--- config.mk ---
export PLATFORM = asap7
export DESIGN_NAME = ram_fifo_ctrl_flat
export DESIGN_NICKNAME = d
export VERILOG_FILES = /design/src/rtl/ram_fifo_ctrl_if.sv /design/src/rtl/ram_fifo_ctrl.sv /design/src/flat_wrapper.sv
export SDC_FILE = /design/constraint.sdc
export NUM_CORES = 1
export LEC_CHECK = 0
export ABC_CLOCK_PERIOD_IN_PS = 420
export BUFFER_PORTS_ARGS = -buffer_cell BUFx2_ASAP7_75t_R
export CELL_PAD_IN_SITES_DETAIL_PLACEMENT = 1
export CELL_PAD_IN_SITES_GLOBAL_PLACEMENT = 1
export CORE_ASPECT_RATIO = 1.2
export CORE_MARGIN = 1
export CORE_UTILIZATION = 28
export CORNER = TC
export DETAILED_ROUTE_END_ITERATION = 10
export PLACE_DENSITY = 0.76
export SLEW_MARGIN = 20
export SYNTH_ARGS = -nofsm -noshare
export SYNTH_HDL_FRONTEND = slang
export SYNTH_SLANG_ARGS = --single-unit
--- constraint.sdc ---
# times in ps, capacitances in fF
create_clock -name clk -period 420 [get_ports clk]
set_clock_uncertainty 10 [all_clocks]
set_input_delay 21 -clock clk [delete_from_list [all_inputs] [get_ports clk]]
set_output_delay 21 -clock clk [all_outputs]
set_load 1 [all_outputs]
--- src/rtl/ram_fifo_ctrl_if.sv ---
// Bundle of FIFO handshake, status and RAM-port signals shared by the controller and its user.
// The slave modport is the controller; the master modport is the user plus the RAM read-data return.
interface ram_fifo_ctrl_if #(
  parameter int DW = 16,
  parameter int AW = 3
);
  logic          push;
  logic [DW-1:0] din;
  logic          pop;
  logic          err_clr;
  logic          ram_we;
  logic [AW-1:0] ram_wr_addr;
  logic [DW-1:0] ram_din;
  logic          ram_re;
  logic [AW-1:0] ram_rd_addr;
  logic [DW-1:0] ram_dout;
  logic [DW-1:0] dout;
  logic          dout_valid;
  logic          full;
  logic          empty;
  logic          almost_full;
  logic [AW:0]   count;
  logic          overflow;
  logic          underflow;

  // Handshake: a push/pop request is taken in the cycle it is high if the FIFO
  // can accept it (ram_we/ram_re show acceptance); read data arrives on dout
  // one cycle after an accepted pop, marked by dout_valid.
  modport slave (
    input  push, din, pop, err_clr, ram_dout,
    output ram_we, ram_wr_addr, ram_din, ram_re, ram_rd_addr,
           dout, dout_valid, full, empty, almost_full, count,
           overflow, underflow
  );

  modport master (
    output push, din, pop, err_clr, ram_dout,
    input  ram_we, ram_wr_addr, ram_din, ram_re, ram_rd_addr,
           dout, dout_valid, full, empty, almost_full, count,
           overflow, underflow
  );
endinterface

--- src/rtl/ram_fifo_ctrl.sv ---
// FIFO controller driving an external dual-port RAM with registered read output.
// Tracks occupancy, generates RAM port controls, read-valid strobe and sticky error flags.
module ram_fifo_ctrl #(
  parameter int DW       = 16,
  parameter int AW       = 3,
  parameter int AFULL_TH = 6
) (
  input  logic            clk,
  input  logic            clr_n,
  ram_fifo_ctrl_if.slave  bus
);
  localparam logic [AW:0] LP_DEPTH = (AW+1)'(1 << AW);
  localparam logic [AW:0] LP_AFULL = (AW+1)'(AFULL_TH);
  localparam logic [AW:0] LP_ONE   = (AW+1)'(1);

  logic [AW-1:0] r_wr_ptr;
  logic [AW-1:0] r_rd_ptr;
  logic [AW:0]   r_count;
  logic          r_dout_valid;
  logic          r_overflow;
  logic          r_underflow;

  logic          w_full;
  logic          w_empty;
  logic          w_almost_full;
  logic          w_push_ok;
  logic          w_pop_ok;
  logic          w_ovf_set;
  logic          w_unf_set;
  logic [AW:0]   w_count_nxt;
  logic [DW-1:0] w_din;
  logic [DW-1:0] w_rdata;

  // Status flags decode only from the registered count, so they never glitch.
  always_comb begin
    w_full        = (r_count == LP_DEPTH);
    w_empty       = (r_count == '0);
    w_almost_full = (r_count >= LP_AFULL);
  end

  // A pop on a full FIFO frees a slot in the same cycle, so a push is still taken.
  always_comb begin
    w_pop_ok  = bus.pop & ~w_empty;
    w_push_ok = bus.push & (~w_full | w_pop_ok);
    w_ovf_set = bus.push & w_full & ~w_pop_ok;
    w_unf_set = bus.pop & w_empty;
  end

  always_comb begin
    w_count_nxt = r_count;
    case ({w_push_ok, w_pop_ok})
      2'b10:   w_count_nxt = r_count + LP_ONE;
      2'b01:   w_count_nxt = r_count - LP_ONE;
      default: w_count_nxt = r_count;
    endcase
  end

  always_ff @(posedge clk or negedge clr_n) begin
    if (!clr_n) begin
      r_wr_ptr     <= '0;
      r_rd_ptr     <= '0;
      r_count      <= '0;
      r_dout_valid <= 1'b0;
    end else begin
      if (w_push_ok) r_wr_ptr <= r_wr_ptr + AW'(1);
      if (w_pop_ok)  r_rd_ptr <= r_rd_ptr + AW'(1);
      r_count      <= w_count_nxt;
      r_dout_valid <= w_pop_ok;
    end
  end

  // A new error in the same cycle as err_clr must survive the clear.
  always_ff @(posedge clk or negedge clr_n) begin
    if (!clr_n) begin
      r_overflow  <= 1'b0;
      r_underflow <= 1'b0;
    end else begin
      if (w_ovf_set)        r_overflow <= 1'b1;
      else if (bus.err_clr) r_overflow <= 1'b0;
      if (w_unf_set)        r_underflow <= 1'b1;
      else if (bus.err_clr) r_underflow <= 1'b0;
    end
  end

  assign w_din   = bus.din;
  assign w_rdata = bus.ram_dout;

  assign bus.ram_we      = w_push_ok;
  assign bus.ram_wr_addr = r_wr_ptr;
  assign bus.ram_din     = w_din;
  assign bus.ram_re      = w_pop_ok;
  assign bus.ram_rd_addr = r_rd_ptr;
  assign bus.dout        = w_rdata;
  assign bus.dout_valid  = r_dout_valid;
  assign bus.full        = w_full;
  assign bus.empty       = w_empty;
  assign bus.almost_full = w_almost_full;
  assign bus.count       = r_count;
  assign bus.overflow    = r_overflow;
  assign bus.underflow   = r_underflow;
endmodule

--- src/flat_wrapper.sv ---
// flat-port wrapper written by rule: the top's interface ports become plain ports
module ram_fifo_ctrl_flat 
#(
  parameter int DW       = 16,
  parameter int AW       = 3,
  parameter int AFULL_TH = 6
)
  (clk, clr_n, bus_push, bus_din, bus_pop, bus_err_clr, bus_ram_dout, bus_ram_we, bus_ram_wr_addr, bus_ram_din, bus_ram_re, bus_ram_rd_addr, bus_dout, bus_dout_valid, bus_full, bus_empty, bus_almost_full, bus_count, bus_overflow, bus_underflow);
  ram_fifo_ctrl_if #(.DW(DW), .AW(AW)) bus_i ();
  input  logic clk;
  input  logic clr_n;
  input wire logic [$bits(bus_i.push)-1:0] bus_push;
  input wire logic [$bits(bus_i.din)-1:0] bus_din;
  input wire logic [$bits(bus_i.pop)-1:0] bus_pop;
  input wire logic [$bits(bus_i.err_clr)-1:0] bus_err_clr;
  input wire logic [$bits(bus_i.ram_dout)-1:0] bus_ram_dout;
  output wire logic [$bits(bus_i.ram_we)-1:0] bus_ram_we;
  output wire logic [$bits(bus_i.ram_wr_addr)-1:0] bus_ram_wr_addr;
  output wire logic [$bits(bus_i.ram_din)-1:0] bus_ram_din;
  output wire logic [$bits(bus_i.ram_re)-1:0] bus_ram_re;
  output wire logic [$bits(bus_i.ram_rd_addr)-1:0] bus_ram_rd_addr;
  output wire logic [$bits(bus_i.dout)-1:0] bus_dout;
  output wire logic [$bits(bus_i.dout_valid)-1:0] bus_dout_valid;
  output wire logic [$bits(bus_i.full)-1:0] bus_full;
  output wire logic [$bits(bus_i.empty)-1:0] bus_empty;
  output wire logic [$bits(bus_i.almost_full)-1:0] bus_almost_full;
  output wire logic [$bits(bus_i.count)-1:0] bus_count;
  output wire logic [$bits(bus_i.overflow)-1:0] bus_overflow;
  output wire logic [$bits(bus_i.underflow)-1:0] bus_underflow;
  assign bus_i.push = bus_push;
  assign bus_i.din = bus_din;
  assign bus_i.pop = bus_pop;
  assign bus_i.err_clr = bus_err_clr;
  assign bus_i.ram_dout = bus_ram_dout;
  assign bus_ram_we = bus_i.ram_we;
  assign bus_ram_wr_addr = bus_i.ram_wr_addr;
  assign bus_ram_din = bus_i.ram_din;
  assign bus_ram_re = bus_i.ram_re;
  assign bus_ram_rd_addr = bus_i.ram_rd_addr;
  assign bus_dout = bus_i.dout;
  assign bus_dout_valid = bus_i.dout_valid;
  assign bus_full = bus_i.full;
  assign bus_empty = bus_i.empty;
  assign bus_almost_full = bus_i.almost_full;
  assign bus_count = bus_i.count;
  assign bus_overflow = bus_i.overflow;
  assign bus_underflow = bus_i.underflow;
  ram_fifo_ctrl #(.DW(DW), .AW(AW), .AFULL_TH(AFULL_TH)) u_core (.clk(clk), .clr_n(clr_n), .bus(bus_i));
endmodule
--- asap7_excerpts/config.mk ---
# From asap7/config.mk (excerpt)
# The design's config.mk overrides what is set with ?=.
export DONT_USE_CELLS          = *x1p*_ASAP7* *xp*_ASAP7*
export DONT_USE_CELLS          += SDF* ICG*
export PLACE_DENSITY ?= 0.60
export MIN_ROUTING_LAYER       ?= M2
export MIN_CLK_ROUTING_LAYER   ?= M4
export MAX_ROUTING_LAYER       ?= M7
--- asap7_excerpts/tech.lef ---
# From asap7/lef/asap7_tech_1x_201209.lef (excerpt)
LAYER M1
  TYPE ROUTING ;
  DIRECTION VERTICAL ;
  PITCH 0.036 ;
  WIDTH 0.018 ;
END M1
LAYER M2
  TYPE ROUTING ;
  DIRECTION HORIZONTAL ;
  WIDTH 0.018 ;
  PITCH 0.045 0.036 ;
END M2
LAYER M3
  TYPE ROUTING ;
  DIRECTION VERTICAL ;
  PITCH 0.036 ;
  WIDTH 0.018 ;
END M3
LAYER M4
  TYPE ROUTING ;
  DIRECTION HORIZONTAL ;
  PITCH 0.048 ;
  WIDTH 0.024 ;
END M4
LAYER M5
  TYPE ROUTING ;
  DIRECTION VERTICAL ;
  PITCH 0.048 ;
  WIDTH 0.024 ;
END M5
LAYER M6
  TYPE ROUTING ;
  DIRECTION HORIZONTAL ;
  PITCH 0.064 ;
  WIDTH 0.032 ;
END M6
LAYER M7
  TYPE ROUTING ;
  DIRECTION VERTICAL ;
  PITCH 0.064 ;
  WIDTH 0.032 ;
  TYPE ROUTING ;
  DIRECTION VERTICAL ;
END M7
# From asap7/lef/asap7sc7p5t_28_R_1x_220121a.lef (excerpt)
SITE asap7sc7p5t
  CLASS CORE ;
  SIZE 0.054 BY 0.270 ;
END asap7sc7p5t
--- asap7_excerpts/setRC.tcl ---
# From asap7/setRC.tcl (excerpt)
# Resistance in kohm and capacitance in fF, per um of wire. Final timing uses extracted values instead.
set_layer_rc -layer M2 -resistance 4.62311E-02 -capacitance 1.84542E-01
set_layer_rc -layer M3 -resistance 3.63251E-02 -capacitance 1.53955E-01
set_layer_rc -layer M4 -resistance 2.03083E-02 -capacitance 1.89434E-01
set_layer_rc -layer M5 -resistance 1.93005E-02 -capacitance 1.71593E-01
set_layer_rc -layer M6 -resistance 1.18619E-02 -capacitance 1.76146E-01
set_layer_rc -layer M7 -resistance 1.25311E-02 -capacitance 1.47030E-01
set_wire_rc -signal -resistance 3.23151E-02 -capacitance 1.73323E-01
set_wire_rc -clock -resistance 5.13971E-02 -capacitance 1.44549E-01
--- asap7_excerpts/cells.lib ---
/* Parts of the Liberty data used for synthesis and timing (excerpt, values as in the source). It
   holds, for a selection of cell families, the type with the most instances after synthesis. It
   also covers part of the worst setup path after layout. Delay tables are given for some arcs of
   that path, cut to the rows and columns near its slews and loads. Of an arc's conditions, only
   those that set its delay on the path are kept. The other tables are samples, cut to their first
   index points. All files have the units and conditions of the first. Everything else is left out.
   */
/* asap7/lib/NLDM/asap7sc7p5t_AO_RVT_TT_nldm_211120.lib.gz */
library (asap7sc7p5t_AO_RVT_TT_nldm_211120) {
  delay_model : table_lookup;
  capacitive_load_unit (1,ff);
  leakage_power_unit : "1pW";
  time_unit : "1ps";
  voltage_unit : "1V";
  nom_temperature : 25;
  nom_voltage : 0.7;
  operating_conditions (PVT_0P7V_25C) {
    process : 1;
    temperature : 25;
    voltage : 0.7;
  }
  lu_table_template (delay_template_7x7_x1) {
    variable_1 : input_net_transition;
    variable_2 : total_output_net_capacitance;
  }
  cell (AO21x2_ASAP7_75t_R) {
    area : 0.10206;
    pin (Y) {
      direction : output;
      function : "(A1 * A2) + (B)";
      timing () {
        related_pin : "A2";
        timing_sense : positive_unate;
        timing_type : combinational;
        cell_rise (delay_template_7x7_x1) {
          index_1 ("10, 20");
          index_2 ("1.44, 2.88");
          values ( \
            "21.8529, 25.5125", \
            "24.8748, 28.5894" \
          );
        }
      }
    }
    pin (A1) {
      direction : input;
      capacitance : 0.556339;
    }
    pin (A2) {
      direction : input;
      capacitance : 0.5718;
    }
    pin (B) {
      direction : input;
      capacitance : 0.572446;
    }
  }
  cell (AO32x1_ASAP7_75t_R) {
    area : 0.11664;
    pin (Y) {
      direction : output;
      function : "(A1 * A2 * A3) + (B1 * B2)";
      timing () {
        related_pin : "B1";
        timing_sense : positive_unate;
        timing_type : combinational;
        when : "(A1 * A2 * !A3 * B2)";
        cell_rise (delay_template_7x7_x1) {
          index_1 ("20, 40");
          index_2 ("0.72, 1.44, 2.88");
          values ( \
            "27.4928, 31.416, 38.1013", \
            "33.0769, 37.0781, 43.7982" \
          );
        }
      }
    }
    pin (A1) {
      direction : input;
      capacitance : 0.502399;
    }
    pin (A2) {
      direction : input;
      capacitance : 0.416872;
    }
    pin (A3) {
      direction : input;
      capacitance : 0.465327;
    }
    pin (B1) {
      direction : input;
      capacitance : 0.443051;
    }
    pin (B2) {
      direction : input;
      capacitance : 0.401133;
    }
  }
}
/* asap7/lib/NLDM/asap7sc7p5t_INVBUF_RVT_TT_nldm_220122.lib.gz */
library (asap7sc7p5t_INVBUF_RVT_TT_nldm_211120) {
  cell (BUFx2_ASAP7_75t_R) {
    area : 0.0729;
    leakage_power () {
      value : 136.426;
    }
    pin (Y) {
      direction : output;
      function : "A";
    }
    pin (A) {
      direction : input;
      capacitance : 0.534279;
    }
  }
  cell (INVx1_ASAP7_75t_R) {
    area : 0.04374;
    leakage_power () {
      value : 51.1588;
    }
    pin (Y) {
      direction : output;
      function : "!A";
    }
    pin (A) {
      direction : input;
      capacitance : 0.619928;
    }
  }
}
/* asap7/lib/NLDM/asap7sc7p5t_SEQ_RVT_TT_nldm_220123.lib */
library (asap7sc7p5t_SEQ_RVT_TT_nldm_220123) {
  lu_table_template (delay_template_7x7) {
    variable_1 : input_net_transition;
    variable_2 : total_output_net_capacitance;
  }
  power_lut_template (passive_power_template_7x1) {
    variable_1 : input_transition_time;
  }
  cell (DFFASRHQNx1_ASAP7_75t_R) {
    area : 0.37908;
    leakage_power () {
      value : 288.555;
    }
    pin (QN) {
      direction : output;
      function : "IQN";
      timing () {
        related_pin : "CLK";
        timing_sense : non_unate;
        timing_type : rising_edge;
        cell_rise (delay_template_7x7) {
          index_1 ("10, 20, 40");
          index_2 ("5.76, 11.52, 23.04");
          values ( \
            "80.8384, 105.117, 151.12", \
            "84.197, 108.496, 154.343", \
            "89.7751, 114.05, 160.054" \
          );
        }
      }
    }
    pin (CLK) {
      direction : input;
      capacitance : 0.462899;
      internal_power () {
        when : "(!D * !RESETN * !SETN * !QN)";
        rise_power (passive_power_template_7x1) {
          index_1 ("5, 10, 20");
          values ( \
            "0.267014, 0.264108, 0.259228" \
          );
        }
      }
    }
    pin (D) {
      direction : input;
      capacitance : 0.561679;
    }
    pin (RESETN) {
      direction : input;
      capacitance : 0.73979;
    }
    pin (SETN) {
      direction : input;
      capacitance : 1.07945;
    }
    ff (IQN,IQNN) {
      clear : "!SETN";
      clocked_on : "CLK";
      next_state : "!D";
      preset : "!RESETN";
    }
  }
}
/* asap7/lib/NLDM/asap7sc7p5t_SIMPLE_RVT_TT_nldm_211120.lib.gz */
library (asap7sc7p5t_SIMPLE_RVT_TT_nldm_211120) {
  lu_table_template (delay_template_7x7_x1) {
    variable_1 : input_net_transition;
    variable_2 : total_output_net_capacitance;
  }
  cell (AND3x1_ASAP7_75t_R) {
    area : 0.08748;
    pin (Y) {
      direction : output;
      function : "(A * B * C)";
      timing () {
        related_pin : "C";
        timing_sense : positive_unate;
        timing_type : combinational;
        cell_rise (delay_template_7x7_x1) {
          index_1 ("40, 80");
          index_2 ("0.72, 1.44, 2.88");
          values ( \
            "28.9377, 32.7618, 39.3041", \
            "33.3822, 37.2865, 43.9505" \
          );
        }
      }
    }
    pin (A) {
      direction : input;
      capacitance : 0.589755;
    }
    pin (B) {
      direction : input;
      capacitance : 0.553015;
    }
    pin (C) {
      direction : input;
      capacitance : 0.55229;
    }
  }
  cell (FAx1_ASAP7_75t_R) {
    area : 0.20412;
    pin (CON) {
      direction : output;
      function : "(!A * !B) + (!A * !CI) + (!B * !CI)";
      timing () {
        related_pin : "CI";
        timing_sense : negative_unate;
        timing_type : combinational;
        when : "(!A * B)";
        cell_rise (delay_template_7x7_x1) {
          index_1 ("10, 20, 40");
          index_2 ("0.72, 1.44");
          values ( \
            "20.0723, 25.8776", \
            "23.0903, 28.9828", \
            "29.4827, 35.5839" \
          );
        }
      }
    }
    pin (SN) {
      direction : output;
      function : "(A * B * !CI) + (A * !B * CI) + (!A * B * CI) + (!A * !B * !CI)";
    }
    pin (A) {
      direction : input;
      capacitance : 1.82696;
    }
    pin (B) {
      direction : input;
      capacitance : 1.99671;
    }
    pin (CI) {
      direction : input;
      capacitance : 1.49446;
    }
  }
  cell (NOR2x1_ASAP7_75t_R) {
    area : 0.08748;
    pin (Y) {
      direction : output;
      function : "(!A * !B)";
      timing () {
        related_pin : "B";
        timing_sense : negative_unate;
        timing_type : combinational;
        cell_fall (delay_template_7x7_x1) {
          index_1 ("10, 20");
          index_2 ("0.72, 1.44, 2.88");
          values ( \
            "9.06089, 11.5417, 16.4448", \
            "11.6821, 14.8341, 19.867" \
          );
        }
      }
    }
    pin (A) {
      direction : input;
      capacitance : 1.00136;
    }
    pin (B) {
      direction : input;
      capacitance : 1.01718;
    }
  }
  cell (OR2x2_ASAP7_75t_R) {
    area : 0.08748;
    pin (Y) {
      direction : output;
      function : "(A) + (B)";
      timing () {
        related_pin : "B";
        timing_sense : positive_unate;
        timing_type : combinational;
        cell_rise (delay_template_7x7_x1) {
          index_1 ("40, 80");
          index_2 ("1.44, 2.88");
          values ( \
            "28.5069, 31.9444", \
            "36.1369, 39.7059" \
          );
        }
      }
    }
    pin (A) {
      direction : input;
      capacitance : 0.506717;
    }
    pin (B) {
      direction : input;
      capacitance : 0.520764;
    }
  }
}
[Use of the excerpt's cells after synthesis]
Cells by type
  BUFx2: count 34, total area 2.479 sq um
  INVx1: count 19, total area 0.831 sq um
  DFFASRHQNx1: count 13, total area 4.928 sq um
  AND3x1: count 3, total area 0.262 sq um
  OR2x2: count 3, total area 0.262 sq um
  AO32x1: count 2, total area 0.233 sq um
  NOR2x1: count 2, total area 0.175 sq um
  FAx1: count 1, total area 0.204 sq um
  AO21x2: count 1, total area 0.102 sq um
  other types (18): count 33, total area 4.155 sq um
  total: count 111, total area 13.632 sq um

[Cell delays on the worst setup path of the routed design]
Extracted parasitics: loads include the wires, and delays are computed at the effective capacitance, not at the whole load.
Launch
  path kind: flip-flop to flip-flop
  launch clock arrival: 40.9 ps
Arcs
  DFFASRHQNx1: arc CLK->QN, edges rise->rise, wire delay to the input 0.0 ps, slew at the input 23.8 ps, output load 6.62 fF, arc delay 88.5 ps
  AND4x1: arc A->Y, edges rise->rise, wire delay to the input 0.9 ps, slew at the input 72.6 ps, output load 3.70 fF, arc delay 56.0 ps
  OR2x2: arc B->Y, edges rise->rise, wire delay to the input 0.2 ps, slew at the input 42.0 ps, output load 2.82 fF, arc delay 32.1 ps
  NOR2x1: arc B->Y, edges rise->fall, wire delay to the input 0.2 ps, slew at the input 17.6 ps, output load 1.75 fF, arc delay 15.0 ps
  FAx1: arc CI->CON, edges fall->rise, wire delay to the input 0.1 ps, slew at the input 24.0 ps, output load 1.33 fF, arc delay 29.4 ps
  AND3x1: arc C->Y, edges rise->rise, wire delay to the input 0.1 ps, slew at the input 46.3 ps, output load 1.87 fF, arc delay 35.4 ps
  AO32x1: arc B1->Y, edges rise->rise, wire delay to the input 0.1 ps, slew at the input 23.3 ps, output load 0.71 fF, arc delay 28.3 ps
  AO21x2: arc A2->Y, edges rise->rise, wire delay to the input 0.1 ps, slew at the input 13.7 ps, output load 0.86 fF, arc delay 21.5 ps
At the end point
  arrival time: 348.8 ps
  required time: 435.1 ps
  path slack: 86.2 ps

==> flow_summary_export.csv <==
group,metric,value,unit
logic_synthesis,synth_top_area_cell,"DFFASRHQNx1",
clock_network,cts_tree,"built",
setup_path,cp.arrival,349,ps
placement,dp_cells,163,
clock_network,clk_latency,41,ps
clock_network,clk_path_buf_depth,2,
die,core-area,47.8,um2
timing,tns,0,ps
grt,grt_pass1_wl,387,um
placement,dp_hpwl,188,um
setup_path,crit_type,"reg2reg",
logic_synthesis,synth_common_cells,"BUFx2, INVx1, DFFASRHQNx1, XNOR2x2",
logic_synthesis,ys_ff_latch,13,
logic_synthesis,syn_area,13.6,um2
detailed_routing,routedWlPerCell,1.40,um
detailed_routing,drt_iter0_drc,9,
logic_synthesis,synth_warnings,1,
run_status,status,"completed",
timing,post-route-min-period,334,ps
timing,drv_slew,0,
logic_synthesis,avgSynthCellArea,0.123,um2
die,dieArea,80.7,um2
grt,grt_pass1_vias,861,
grt,grt.total_usage,3.84,%
pwr,power,0.202,mW
timing,finalSetupViolations,0,
final_layout,final_nets,155,
detailed_routing,route.detailed.drc,0,
pwr,p_per_area,13500,nW/um2
worst_hold_path,holdCritStartpoint,"bus_err_clr",
final_layout,drive_gt1_share,39.7,%
final_layout,area_growth,9.95,%
pwr,p_leak,8.72,nW
clock_network,ctsRootBufferMaster,"BUFx2",
logic_synthesis,netlist-cell-type-count,27,
clock_network,cts_setup_buffers,0,
detailed_routing,vias,835,
grt,grt_max_degree,14,
clock_network,cts-buffers-inserted,3,
clock_network,clk_pin_slew_worst_paths,24,ps
timing,timing.final.ws_setup,86.2,ps
placement,io_buffers,22,
die,rows,28,
detailed_routing,ant_nets,0,
setup_path,cp_max_fo,7,
grt,grt_overflow_total,0,
setup_path,r2r_end,"u_core.bus.count[2]",
logic_synthesis,ys_dominant_reg_cell,"DFFASRHQNx1",
setup_path,r2r_start,"u_core.bus.count[0]",
setup_path,end_kind,"flip-flop",
setup_path,critPathLaunchType,"flip-flop",
worst_hold_path,holdPathStages,4,
timing,grt_setup_unrepaired,"no",
timing,tightestPinTransition,77.1,ps
final_layout,n_fill_cell,281,
placement,post-place-ws,90.5,ps
logic_synthesis,async_reset_ff_share,100,%
setup_path,cp_data_required_time,435,ps
worst_hold_path,hold_end,"u_core.bus.overflow",
setup_path,reg2reg_depth,7,
logic_synthesis,ys_seq_area_share,36.1,%
logic_synthesis,netlist_top_cells_area,"DFFASRHQNx1, BUFx2, XNOR2x2, INVx1, BUFx6f",
detailed_routing,routed_wl,240,um
detailed_routing,drtPass1Iterations,2,
job,cap_violations,0,
final_layout,multi_input_area,4.77,um2
detailed_routing,vias_per_cell,4.85,
timing,hold_viol,0,
final_layout,final-seq-area,4.93,um2
die,start_util,28.5,%
pwr,ir_drop,1.58,mV
placement,gp_congestion,0.487,
die,die_w,8.37,um
timing,max_freq,3.00,GHz
final_layout,instances_no_fill,172,
logic_synthesis,syn_inst,111,
timing,maxSlewHeadroom,75.9,%
final_layout,diodes,0,
logic_synthesis,synth_top_area_share,36.1,%
die,num_io_pins,87,
timing,fin_crit_sh,79.5,%
logic_synthesis,yosysMostFrequentCell,"BUFx2",
worst_hold_path,hold_class,"in2reg",
setup_path,rrSetupSlack,86,ps
clock_network,cts.sinks,13,
clock_network,cts_htree_levels,1,
die,die_h,9.64,um
==> final cells by class <==
cell class / count / area share [%]
Tie cell: 13 / 3.79
Tap cell: 56 / 10.9
Inverter: 19 / 5.54
Timing Repair Buffer: 27 / 13.1
Clock buffer: 4 / 1.95
Multi-Input combinational cell: 40 / 31.8
Sequential cell: 13 / 32.9
==> metrics by stage <==
step | utilization (%) | cell area [um2] | hold slack, ps
floorplan | - | 14.2 | -10.2
global placement | 30.0 | 14.3 | 17.9
detailed placement | 30.0 | 14.3 | 18.7
CTS | 31.4 | 15.0 | 7.38
global route | 31.4 | 15.0 | 9.44
finish | 31.4 | 15.0 | 8.00
==> state kept, by name (all words and copies together), names as in the netlist <==
name	count
u_core.bus.dout_valid	1
u_core.bus.count	4
u_core.bus.ram_wr_addr	3
u_core.bus.overflow	1
u_core.bus.underflow	1
u_core.bus.ram_rd_addr	3
==> where the power goes <==
group          leakage (nW)  switching, mW  total, mW  internal [mW]
clock network         0.273         0.0117     0.0214        0.00967
logic                  6.21         0.0455      0.103         0.0580
registers              2.24         0.0190     0.0776         0.0586
==> kinds of logic after synthesis <==
kind of cell | after synthesis | synth area share [%]
simple gates | 20 | 14.4
fa+ha+maj | 1 | 1.50
xor+xnor | 9 | 10.8
flops | 13 | 36.1
other cells | 1 | 0.321
buf+inv | 57 | 28.6
compound gates | 10 | 8.24
==> timing repair <==
item	in CTS	in global routing
resized for setup	0	0
endpoints found under the hold margin	15	0
hold buffers	5	0
==> cells in the final DEF, fill, tap and decap left out, types with 2 or more instances in the layout <==
cell / synthesis / final
XNOR2x1: 2 / 2
NOR2x1: 2 / 2
XNOR2x2: 6 / 6
TIEHIx1: 1 / 13
AND4x1: 4 / 4
NAND2x1: 2 / 2
AO21x1: 2 / 2
INVx1: 19 / 19
OR3x1: 2 / 2
BUFx2: 34 / 31
AND3x1: 3 / 3
AO32x1: 2 / 2
DFFASRHQNx1: 13 / 13
OR2x2: 3 / 3
==> how the worst max path moves through the flow <==
stage / from / to / slack (ps) / cells after the start
final: u_core.bus.count[0] / u_core.bus.count[2] / 86 / 7
after CTS: u_core.bus.count[0] / u_core.bus.count[2] / 86 / 7
after global routing: u_core.bus.count[0] / u_core.bus.count[2] / 75 / 7
after global placement: u_core.bus.count[2] / u_core.bus.count[2] / 99 / 7
after detailed placement: u_core.bus.count[3] / u_core.bus.count[2] / 90 / 7
after floorplan: u_core.bus.count[3] / u_core.bus.count[2] / 116 / 9
==> worst max-delay path, stage by stage, from the launching register on <==
cell	delay, ps
DFFASRHQNx1	89
AND4x1	56
OR2x2	32
NOR2x1	15
FAx1	29
AND3x1	35
AO32x1	28
AO21x2	21
==> per-layer routing <==
metal,GRT usage (%),routed length (um),vias to the layer above
M2,8.09,89,420
M5,1.65,17,18
M3,6.75,102,47
M4,1.94,26,51
M6,0.926,4,0
M1,-,-,299
M7,0,0,-
Note: power is estimated with default switching activity, not from simulation.
